## src/rtl/counter_pkg.sv

```systemverilog
`timescale 1ns/1ps
// Shared constants and sizing helper for the synchronous counter family.
// Latency: n/a (package only).
// Backpressure: n/a (package only).
package counter_pkg;

  // Direction encoding on the up input
  localparam logic DIR_UP   = 1'b1;
  localparam logic DIR_DOWN = 1'b0;

  // Behaviour at the count limits, selected by the SATURATE parameter
  localparam int MODE_WRAP = 0;
  localparam int MODE_SAT  = 1;

  // Bits needed to hold the values 0..value-1. Never returns less than 1,
  // so a caller can size WIDTH directly from MODULUS.
  function automatic int clog2(input int value);
    int bits;
    bits = 1;
    while ((64'(1) << bits) < 64'(value)) begin
      bits = bits + 1;
    end
    return bits;
  endfunction

endpackage

```

## src/rtl/counter_next_logic.sv

```systemverilog
`timescale 1ns/1ps
// Next-state logic for the synchronous counter: load clamp, up/down step, limit detection, tc.
// Latency: purely combinational, zero cycles.
// Backpressure: none; outputs follow inputs continuously.
module counter_next_logic
  import counter_pkg::*;
#(
  parameter int WIDTH       = 3,
  parameter int MODULUS     = 8,
  parameter int RESET_VALUE = 0,
  parameter int SATURATE    = MODE_WRAP
) (
  input  logic [WIDTH-1:0] count,
  input  logic             en,
  input  logic             up,
  input  logic             load,
  input  logic [WIDTH-1:0] load_value,
  output logic [WIDTH-1:0] next_count,
  output logic             limit_hit,
  output logic             tc
);

  // MODULUS may equal 2^WIDTH, so the modulus itself only fits in WIDTH+1 bits.
  localparam logic [WIDTH:0]   MOD_X  = (WIDTH+1)'(MODULUS);
  localparam logic [WIDTH-1:0] LAST_W = WIDTH'(MODULUS - 1);
  localparam logic [WIDTH-1:0] RST_W  = WIDTH'(RESET_VALUE);

  logic [WIDTH:0]   cnt_x;
  logic [WIDTH:0]   inc_x;
  logic [WIDTH:0]   ld_x;
  logic [WIDTH-1:0] dec_w;
  logic             at_last;
  logic             at_zero;
  logic             ld_in_range;
  logic             sat_mode;

  // Widened increment: count+1 == MODULUS marks the top state without any
  // carry loss even when MODULUS = 2^WIDTH.
  assign cnt_x       = {1'b0, count};
  assign inc_x       = cnt_x + (WIDTH+1)'(1);
  assign dec_w       = count - WIDTH'(1);
  assign ld_x        = {1'b0, load_value};
  assign at_last     = (inc_x == MOD_X);
  assign at_zero     = (count == '0);
  assign ld_in_range = (ld_x < MOD_X);
  assign sat_mode    = (SATURATE == MODE_SAT);

  // Terminal count looks only at the enable and the limit in the current direction,
  // so a downstream stage enabled by tc steps on exactly the wrap edge.
  assign tc = en & (((up == DIR_UP) & at_last) | ((up == DIR_DOWN) & at_zero));

  // Priority: load (clamped, never a limit event), then enabled step, then hold.
  always_comb begin
    next_count = count;
    limit_hit  = 1'b0;
    if (load) begin
      next_count = ld_in_range ? load_value : LAST_W;
    end else if (en && (up == DIR_UP)) begin
      if (at_last) begin
        limit_hit  = 1'b1;
        next_count = sat_mode ? count : '0;
      end else begin
        next_count = inc_x[WIDTH-1:0];
      end
    end else if (en) begin
      if (at_zero) begin
        limit_hit  = 1'b1;
        next_count = sat_mode ? count : LAST_W;
      end else begin
        next_count = dec_w;
      end
    end
  end

  // Reset value only matters to the top level; kept as a parameter so both
  // files share one parameter set.
  logic unused_rst;
  assign unused_rst = ^RST_W;

endmodule

```

## src/rtl/param_sync_counter.sv

```systemverilog
`timescale 1ns/1ps
// Parametrised synchronous up/down counter with load, modulus, wrap/saturate, tc cascade and sticky ovf.
// Latency: one cycle from en/load to count and ovf; tc is combinational.
// Backpressure: none; the counter accepts an update on every rising edge.
module param_sync_counter
  import counter_pkg::*;
#(
  parameter int WIDTH       = 3,
  parameter int MODULUS     = 8,
  parameter int RESET_VALUE = 0,
  parameter int SATURATE    = MODE_WRAP
) (
  input  logic             input_clock1_1,
  input  logic             input_reset_n,
  input  logic             en,
  input  logic             up,
  input  logic             load,
  input  logic [WIDTH-1:0] load_value,
  input  logic             ovf_clear,
  output logic [WIDTH-1:0] count,
  output logic             tc,
  output logic             ovf
);

  // Reject parameter sets that would make the count range meaningless.
  if (WIDTH < 1) begin : g_bad_width
    $error("param_sync_counter: WIDTH must be at least 1");
  end
  if (MODULUS < 2 || 64'(MODULUS) > (64'(1) << WIDTH)) begin : g_bad_modulus
    $error("param_sync_counter: MODULUS must lie in 2..2^WIDTH");
  end
  if (RESET_VALUE < 0 || RESET_VALUE >= MODULUS) begin : g_bad_reset
    $error("param_sync_counter: RESET_VALUE must be below MODULUS");
  end
  if (SATURATE != MODE_WRAP && SATURATE != MODE_SAT) begin : g_bad_mode
    $error("param_sync_counter: SATURATE must be 0 or 1");
  end

  localparam logic [WIDTH-1:0] RESET_W = WIDTH'(RESET_VALUE);

  logic [WIDTH-1:0] next_count;
  logic             limit_hit;

  counter_next_logic #(
    .WIDTH       (WIDTH),
    .MODULUS     (MODULUS),
    .RESET_VALUE (RESET_VALUE),
    .SATURATE    (SATURATE)
  ) u_next (
    .count      (count),
    .en         (en),
    .up         (up),
    .load       (load),
    .load_value (load_value),
    .next_count (next_count),
    .limit_hit  (limit_hit),
    .tc         (tc)
  );

  // Count register: reset overrides everything, otherwise take the prioritised next value.
  always_ff @(posedge input_clock1_1) begin
    if (!input_reset_n) begin
      count <= RESET_W;
    end else begin
      count <= next_count;
    end
  end

  // Sticky overflow: a limit event on the same edge as a clear keeps the flag set.
  always_ff @(posedge input_clock1_1) begin
    if (!input_reset_n) begin
      ovf <= 1'b0;
    end else if (limit_hit) begin
      ovf <= 1'b1;
    end else if (ovf_clear) begin
      ovf <= 1'b0;
    end
  end

endmodule
```

## config.mk

```make
export PLATFORM = ihp-sg13g2
export DESIGN_NAME = param_sync_counter
export DESIGN_NICKNAME = d
export VERILOG_FILES = /design/src/rtl/counter_pkg.sv /design/src/rtl/counter_next_logic.sv /design/src/rtl/param_sync_counter.sv
export SDC_FILE = /design/constraint.sdc
export NUM_CORES = 1
export LEC_CHECK = 0
export BUFFER_PORTS_ARGS = -buffer_cell sg13g2_buf_2
export CORE_AREA = 18 18 81 84
export CTS_BUF_LIST = sg13g2_buf_2
export CTS_CLUSTER_DIAMETER = 50
export CTS_CLUSTER_SIZE = 5
export DETAILED_ROUTE_END_ITERATION = 8
export DIE_AREA = 0 0 99 102
export PLACE_DENSITY = 0.36
export SYNTH_ARGS = -nofsm -noshare
export SYNTH_HDL_FRONTEND = slang
export SYNTH_SLANG_ARGS = --single-unit
```

## constraint.sdc

```tcl
create_clock -name input_clock1_1 -period 2.24 [get_ports input_clock1_1]
set_input_delay 0.448 -clock input_clock1_1 [delete_from_list [all_inputs] [get_ports input_clock1_1]]
set_output_delay 0.448 -clock input_clock1_1 [all_outputs]
set_load 0.02 [all_outputs]
```

==> metrics.cfg, run 1 <==
[outcome]
outcome=complete, no violations

[worst_setup_path]
start_kind=input pin
slowest_stage=or4_1
path_cells=buf_2 > or4_1 > a21oi_2 > buf_2
slowest_delay_ns=0.17
crit_cells=4
crit_path_end_kind=output port
worst-endpoint-required_ns=1.79
crit_arrival_ns=0.90
critPathLaunch=up
critical-path-top-delay-family=buffers and inverters
cp-endpoint=tc
cp_common_cell=buf_2
timing.critical_path.buf_inv=2
r2r-start=count[0]$_SDFFE_PN0P_
rrSetupSlack_ns=1.43
r2r_end=ovf$_SDFFE_PN0P_
r2r_cells=4
cp_max_fo=5
criticalPathCategory=in -> out

[clock_tree]
cts_root_buf=buf_2
clk_pin_slew_ns=0.03
cts-buffers-inserted=3
ctsHtreeMaxLevel=1
clkSinkCount=4
cts-resized-gates=0
post-cts-setup-buffer-count=0
cts_buffer_depth=2
insertion_delay_ns=0.14
cts_hold_buf=0
cts_tree=built

[global_routing]
gr-total-overflow=0
grt_first_pass_wirelength_mm=1.857
track_usage_pct=1.909
antenna_found_initial=0
grt_max_degree=8
grt_pass1_vias=267

[routing]
totalWireLength_mm=1.134
first_pass_iters=3
wl_per_cell_microns=23.14
drt_iter0_drc=23
ant_nets=0
vias_per_cell=4.776
drc=0
vias=234

[layout]
final_cells=49
layout.nets=60
fillers=311
synthToLayoutAreaGrowth_pct=36.95
finalCoreUtilization_pct=15.43
drive_gt1_share_pct=34.69
stdcell_area_sq_um=618.7
diodes=0

[placed_design]
dp.cells=46
placed_area_sq_um=591.5
hpwlAfterDp_microns=966.5
post-place-ws_ns=0.8848
gp_congestion=0.4536
port_buffers=13

[die]
fp.dieW_microns=99
dieArea_sq_um=10100
nWellTaps=0
initial_core_util_pct=11.27
core_area_sq_um=4010
rows=17
io_pins=14
die_h_microns=102

[pwr]
p_int_mw=0.1422
power.leakage_nw=211.1
powerDensity_nw_per_um2=293.6
worst_ir_drop_vdd_v=0.0004496
p_sw_share_pct=21.64
clockPowerShare_pct=25.6
finalPower_mw=0.1817
switching_power_mw=0.03931
power_frac_comb_pct=15.6
seq_power_share_pct=58.9

[logic_synthesis]
yosys.cell_types.count=16
netlist.area_leader.share_pct=43.38
synth.avg_cell_area_sq_um=15.06
ys_ff_latch=4
netlist_instances=30
yosysMostFrequentCell=dfrbpq_1
ys_top_cells_by_area=dfrbpq_1, xnor2_1, nand4_1
netlist_area_sq_um=451.8
synth_ff_type=dfrbpq_1
synth_seq_area_share_pct=43.38
ys_warn_count=1
ys_top_cells_by_count=dfrbpq_1, inv_1, nand3_1, nand4_1, xnor2_1
synth_top_area_cell=dfrbpq_1

[timing]
setup_ws_ns=0.8926
fin_tns_setup_ns=0
setup_viol=0
period_minus_slack_ns=1.347
finalHoldViolations=0
fmaxAchievable_mhz=742.2
rsz0062_at_grt=no
fin_hold_ws_ns=0.3224
tightest_slew_ns=0.1536
min_period_over_period_pct=60.15
drv_fanout=0
finalClockSkew_ns=0.003641
drv_slew=0
max-slew-margin-rel_pct=93.87

[run]
cap_violations=0

[worst_hold_path]
hold_class=reg -> reg

## routing by layer
metal | GRT usage (%) | wire length, microns | vias up
Metal5 | 0 | 0 | -
Metal1 | - | - | 144
Metal3 | 2.899 | 475 | 0
Metal2 | 4.937 | 658 | 90
Metal4 | 0 | 0 | 0
## how the worst min path moves through the flow
stage	start	slack [ns]	end	cells after the start
final	ovf$_SDFFE_PN0P_	0.32	ovf$_SDFFE_PN0P_	2
after global routing	ovf$_SDFFE_PN0P_	0.36	ovf$_SDFFE_PN0P_	2
after CTS	ovf$_SDFFE_PN0P_	0.32	ovf$_SDFFE_PN0P_	2
after detailed placement	ovf$_SDFFE_PN0P_	0.31	ovf$_SDFFE_PN0P_	2
after global placement	ovf$_SDFFE_PN0P_	0.32	ovf$_SDFFE_PN0P_	2
after floorplan	ovf$_SDFFE_PN0P_	0.36	ovf$_SDFFE_PN0P_	2
## power groups by stage
stage          registers (mW)  logic, mW  clock network [mW]
4_1_cts                 0.107     0.0287              0.0482
6_report                0.107     0.0283              0.0464
3_3_place_gp            0.108     0.0287                   0
5_1_grt                 0.108     0.0323              0.0521
3_5_place_dp            0.108     0.0284                   0
2_1_floorplan           0.109     0.0128                   0
## cell usage in the layout, fill, tap and decap left out, drive strengths merged, types with 2 or more instances in the layout
cell	instances
a21oi	3
buf	16
dfrbpq	4
inv	3
nand2	2
nand3	3
nand4	3
o21ai	2
tiehi	4
xnor2	3
## registers in the layout, summed over array words and instances (netlist names)
name	cells
count	3
ovf	1
## cells by family after synthesis
| logic type | after synthesis | synth area share (%) |
|---|---|---|
| other | 1 | 1.607 |
| AOI/OAI and AO/OA | 6 | 13.65 |
| and+or+nand+nor | 13 | 28.11 |
| xor gates and xnor gates | 3 | 9.639 |
| buffers and inverters | 3 | 3.615 |
| DFF | 4 | 43.38 |
## cell type report
cell class / instances / area (sq um) / share of cell area [%]
Clock buffer: 3 / 27.22 / 4.399
Inverter: 3 / 16.33 / 2.639
Multi-Input combinational cell: 22 / 232.2 / 37.54
Sequential cell: 4 / 196.0 / 31.67
Tie cell: 4 / 29.03 / 4.692
Timing Repair Buffer: 13 / 117.9 / 19.06
## tightest hold or removal path, delay by kind of cell, from the launching register on
kind / cells / cell delay (ns)
AO/OA/AOI/OAI: 1 / 0.07
flip-flops: 1 / 0.17
AND/OR/NAND/NOR: 1 / 0.04
Power figures use the tool's default switching activity.
==> run 2, diff against run 1 <==
PLACE_DENSITY = 0.37   (was 0.36)
clock period = 1.1 ns   (was 2.24 ns; I/O delays follow)
==> run 2 against run 1 <==
Effect of this change:
- cell area did not move
- first-iteration DRC count rose by 26%
- utilization did not move
- setup slack got worse by 0.83 ns
- die area did not move
- clock skew fell by 0.0035 ns
- worst hold slack got worse by 0.047 ns
- clock-buffer cell count did not move
- via count rose by 3.4%
- global-route usage fell by 0.083 points
- register-to-register slack got worse by 1.1 ns
- largest cell class unchanged
- largest power group unchanged
==> metrics.cfg, run 2 (synthesis results as in run 1) <==
[routing]
drt_iter0_drc=29  ; +26%
wl_per_cell_microns=23.33  ; +0.79%
vias_per_cell=4.939  ; +3.4%
ant_nets=0  ; unchanged
totalWireLength_mm=1.143  ; +0.79%
first_pass_iters=2  ; -1
drc=0  ; unchanged
vias=242  ; +3.4%

[clock_tree]
cts-buffers-inserted=3  ; unchanged
clk_pin_slew_ns=0.03  ; about the same
cts_hold_buf=0  ; unchanged
ctsHtreeMaxLevel=1  ; unchanged
cts_root_buf=buf_2
cts-resized-gates=0  ; unchanged
cts_buffer_depth=2  ; unchanged
cts_tree=built
post-cts-setup-buffer-count=0  ; unchanged
insertion_delay_ns=0.14  ; about the same
clkSinkCount=4  ; unchanged

[layout]
layout_commonest_cell=buf_2
reg.largest.list=count x3, ovf x1
drive_gt1_share_pct=34.69  ; unchanged
layout.nets=60  ; unchanged
diodes=0  ; unchanged
synthToLayoutAreaGrowth_pct=36.95  ; unchanged
mostFrequentLayoutCells=buf_2, dfrbpq_1, tiehi
top_register=count
largest_reg_flops=3  ; unchanged

[worst_hold_path]
hold_class=in -> reg

[timing]
drv_fanout=0  ; unchanged
min_period_over_period_pct=94.04
max-slew-margin-rel_pct=94.47  ; +0.59 points
drv_slew=0  ; unchanged
finalHoldViolations=0  ; unchanged
tightest_slew_ns=0.1388  ; -0.01486 ns
finalClockSkew_ns=0.0001101  ; -0.003531 ns
setup_viol=0  ; unchanged
rsz0062_at_grt=no
fmaxAchievable_mhz=966.7
fin_tns_setup_ns=0  ; unchanged
period_minus_slack_ns=1.034

[run]
cap_violations=0  ; unchanged

[global_routing]
grt_first_pass_wirelength_mm=1.756  ; -5.4%
track_usage_pct=1.825  ; -0.083 points
gr-total-overflow=0  ; unchanged
use_metal4_pct=0  ; unchanged
gr-usage-metal2_pct=4.372  ; -0.56 points
use_metal3_pct=3.047  ; +0.15 points
grt_max_degree=8  ; unchanged
grt_pass1_vias=266  ; -0.37%
antenna_found_initial=0  ; unchanged
grt-busiest-layer=Metal2

[die]
fp.dieW_microns=99  ; unchanged
rows=17  ; unchanged
core_area_sq_um=4010  ; unchanged
dieArea_sq_um=10100  ; unchanged
io_pins=14  ; unchanged
nWellTaps=0  ; unchanged
die_h_microns=102  ; unchanged
initial_core_util_pct=11.27  ; unchanged

[placed_design]
gp_congestion=0.4539  ; about the same
port_buffers=13  ; unchanged
hpwlAfterDp_microns=957.9  ; -0.89%

[worst_setup_path]
criticalPathCategory=reg -> out
cp_max_fo=7  ; +2
crit_arrival_ns=0.81  ; -0.09 ns
rrSetupSlack_ns=0.29  ; -1.14 ns
worst-endpoint-required_ns=0.88  ; -0.91 ns
start_kind=register
crit_path_end_kind=output port

[pwr]
power.leakage_nw=210.7  ; -0.19%
powerDensity_nw_per_um2=595.9  ; +100%
finalPower_mw=0.3687  ; +100%
worst_ir_drop_vdd_v=0.001703  ; +280%

[outcome]
outcome=complete, no violations

[run 2: per-stage QoR]
step	cells	setup slack (ns)	utilization (%)	hold WS (ns)	cell area [sq um]
2_1_floorplan	33	0.2574	-	0.3065	473.6
4_1_cts	49	0.05656	15.43	0.2740	618.7
3_3_place_gp	46	0.1895	14.75	0.3213	591.5
3_5_place_dp	46	0.1901	14.75	0.3237	591.5
6_report	49	0.06558	15.43	0.2758	618.7
5_1_grt	49	0.009735	15.43	0.2764	618.7
[run 2: power breakdown]
part	internal [mW]	switching (mW)	total [mW]
sequential	0.209	0.00853	0.217
clock	0.0532	0.0399	0.0934
combinational	0.0277	0.0305	0.0582
total	0.289	0.0790	0.369
[run 2: final cells by class]
class                           count  area, sq um
Sequential cell                     4        196.0
Inverter                            3        16.33
Fill cell                         310         3391
Timing Repair Buffer               13        117.9
Multi-Input combinational cell     22        232.2
Tie cell                            4        29.03
Clock buffer                        3        27.22
[run 2: path summary, 6_finish.rpt]
check,from,to,cells past startpoint
max,count[1]$_SDFFE_PN0P_,tc,3
min,input_reset_n,count[0]$_SDFFE_PN0P_,2
max reg2reg,count[1]$_SDFFE_PN0P_,ovf$_SDFFE_PN0P_,4
min reg2reg,ovf$_SDFFE_PN0P_,ovf$_SDFFE_PN0P_,2
[run 2: routing by layer]
metal	wire, microns	vias up	share of wire, %
Metal2	656	97	57
Metal1	-	143	-
Metal3	483	2	42
Metal4	2	0	0.17
Metal5	0	-	0
[run 2: worst max-delay path, stage by stage, from the launching register on]
cell,delay [ns]
dfrbpq_1,0.23
or4_1,0.23
a21oi_2,0.10
buf_2,0.12
==> run 3, diff against run 2 <==
CTS_BUF_LIST = sg13g2_buf_8   (was sg13g2_buf_2)
PLACE_DENSITY = 0.36   (was 0.37)
clock period = 1.2 ns   (was 1.1 ns; I/O delays follow)
==> run 3 against run 2 <==
Effect of this change:
- cell area is 7.0% higher
- clock skew is 0.00073 ns higher
- sequential share of layout area is 2.1 points lower
- routed wire length is 0.44% lower
- critical path depth stayed put
- register-to-register slack better by 0.12 ns
- setup slack better by 0.12 ns
- via count is 0.83% higher
- critical endpoint unchanged
- largest cell class unchanged
==> metrics.cfg, run 3 (synthesis results as in run 1) <==
[outcome]
outcome=complete, no violations

[global_routing]
antenna_found_initial=0  ; unchanged
track_usage_pct=1.867  ; +0.042 points
grt_first_pass_wirelength_mm=1.756  ; unchanged
grt_max_degree=8  ; unchanged
gr-total-overflow=0  ; unchanged
grt_pass1_vias=257  ; -3.4%

[clock_tree]
cts-buffers-inserted=3  ; unchanged
cts_hold_buf=0  ; unchanged
cts-resized-gates=0  ; unchanged
cts_root_buf=buf_8
post-cts-setup-buffer-count=0  ; unchanged
cts_buffer_depth=2  ; unchanged
clk_pin_slew_ns=0.02  ; about the same
ctsHtreeMaxLevel=1  ; unchanged
insertion_delay_ns=0.12  ; -0.02 ns
cts_tree=built
clkSinkCount=4  ; unchanged

[worst_setup_path]
timing.critical_path.buf_inv=1  ; unchanged
start_kind=register
crit_path_end_kind=output port
r2r_cells=4  ; unchanged
crit_arrival_ns=0.77  ; -0.04 ns
cp-endpoint=tc
path_cells=or4_1 > a21oi_2 > buf_2
r2r_end=count[2]$_SDFFE_PN0P_
slowest_delay_ns=0.24  ; about the same
critPathLaunch=count[0]$_SDFFE_PN0P_
cp_max_fo=7  ; unchanged
critical-path-top-delay-family=flip-flops
criticalPathCategory=reg -> out
r2r-start=count[0]$_SDFFE_PN0P_
rrSetupSlack_ns=0.41  ; +0.12 ns
crit_cells=3  ; unchanged
slowest_stage=dfrbpq_1
worst-endpoint-required_ns=0.96  ; +0.08 ns

[die]
die_h_microns=102  ; unchanged
io_pins=14  ; unchanged
nWellTaps=0  ; unchanged
core_area_sq_um=4010  ; unchanged
dieArea_sq_um=10100  ; unchanged
initial_core_util_pct=11.27  ; unchanged
rows=17  ; unchanged
fp.dieW_microns=99  ; unchanged

[run]
cap_violations=0  ; unchanged

[routing]
wl_metal3_microns=479  ; -0.83%
totalWireLength_mm=1.138  ; -0.44%
drt_iter0_drc=47  ; +62%
wl_metal4_microns=0  ; -100%
ant_nets=0  ; unchanged
wirelength_metal2_microns=658  ; +0.30%
first_pass_iters=3  ; +1
vias_per_cell=4.980  ; +0.83%
vias=244  ; +0.83%
drc=0  ; unchanged
wl_per_cell_microns=23.22  ; -0.44%

[timing]
fmaxAchievable_mhz=989.8
drv_slew=0  ; unchanged
tightest_slew_ns=0.1537  ; +0.01490 ns
fin_hold_ws_ns=0.3216  ; +0.04581 ns
drv_fanout=0  ; unchanged
rsz0062_at_grt=no
min_period_over_period_pct=84.19
setup_viol=0  ; unchanged
finalClockSkew_ns=0.0008443  ; +0.0007342 ns
period_minus_slack_ns=1.010
fin_tns_setup_ns=0  ; unchanged
finalHoldViolations=0  ; unchanged
max-slew-margin-rel_pct=93.87  ; -0.59 points

[pwr]
power.leakage_nw=209.9  ; -0.40%
powerDensity_nw_per_um2=727.6  ; +22%
worst_ir_drop_vdd_v=0.002421  ; +42%

[layout]
top_register=count
drive_gt1_share_pct=34.69  ; unchanged
synthToLayoutAreaGrowth_pct=46.59
layout_commonest_cell=buf_2
reg.largest.list=count x3, ovf x1
fillers=309  ; -0.32%
diodes=0  ; unchanged
finalCoreUtilization_pct=16.52  ; +1.1 points
mostFrequentLayoutCells=buf_2, dfrbpq_1, tiehi
layout.nets=60  ; unchanged
largest_reg_flops=3  ; unchanged

[placed_design]
port_buffers=13  ; unchanged
gp_congestion=0.4508  ; -0.68%
hpwlAfterDp_microns=975.4  ; +1.8%

[worst_hold_path]
hold_class=in -> reg

run 3: cell type report:
cell class / instances / area (sq um) / share of cell area (%)
multi-input combinational: 22 / 232.2 / 35.07
sequential: 4 / 196.0 / 29.59
timing repair buffer: 13 / 117.9 / 17.81
inverter: 3 / 16.33 / 2.466
clock buffer: 3 / 70.76 / 10.68
tie: 4 / 29.03 / 4.384
run 3: report_power, final:
part	total [mW]	switching (mW)	internal, mW
logic	0.0530	0.0277	0.0254
clock network	0.229	0.0461	0.183
registers	0.200	0.00813	0.192
total	0.482	0.0819	0.400
run 3: metal layers:
metal / share of wire [%] / GRT usage (%) / vias to the layer above
Metal5: 0 / 0 / -
Metal2: 58 / 4.795 / 99
Metal4: 0 / 0 / 0
Metal1: - / - / 145
Metal3: 42 / 2.861 / 0
run 3: worst min path at each step:
stage                startpoint                    end  slack, ns  depth (start not counted)
2_1_floorplan     input_reset_n  count[0]$_SDFFE_PN0P_       0.33                          1
3_3_place_gp   ovf$_SDFFE_PN0P_       ovf$_SDFFE_PN0P_       0.32                          2
3_5_place_dp   ovf$_SDFFE_PN0P_       ovf$_SDFFE_PN0P_       0.32                          2
4_1_cts           load_value[2]  count[2]$_SDFFE_PN0P_       0.32                          3
5_1_grt           load_value[2]  count[2]$_SDFFE_PN0P_       0.33                          3
6_report          load_value[1]  count[1]$_SDFFE_PN0P_       0.32                          3
run 3: tightest hold or removal path: stages:
cell and delay (ns):
buf_2 0.06, nand3_1 0.03, nand3_1 0.07
run 3: through the flow:
| stage | total power [mW] | area, sq um | setup slack (ns) | std cells |
|---|---|---|---|---|
| finish | 0.4819 | 662.3 | 0.1897 | 49 |
| global route | 0.5031 | 662.3 | 0.1276 | 49 |
| CTS | 0.4873 | 662.3 | 0.1724 | 49 |
| detailed placement | 0.2553 | 591.5 | 0.2658 | 46 |
| global placement | 0.2553 | 591.5 | 0.2694 | 46 |
| floorplan | 0.2281 | 473.6 | 0.3574 | 33 |
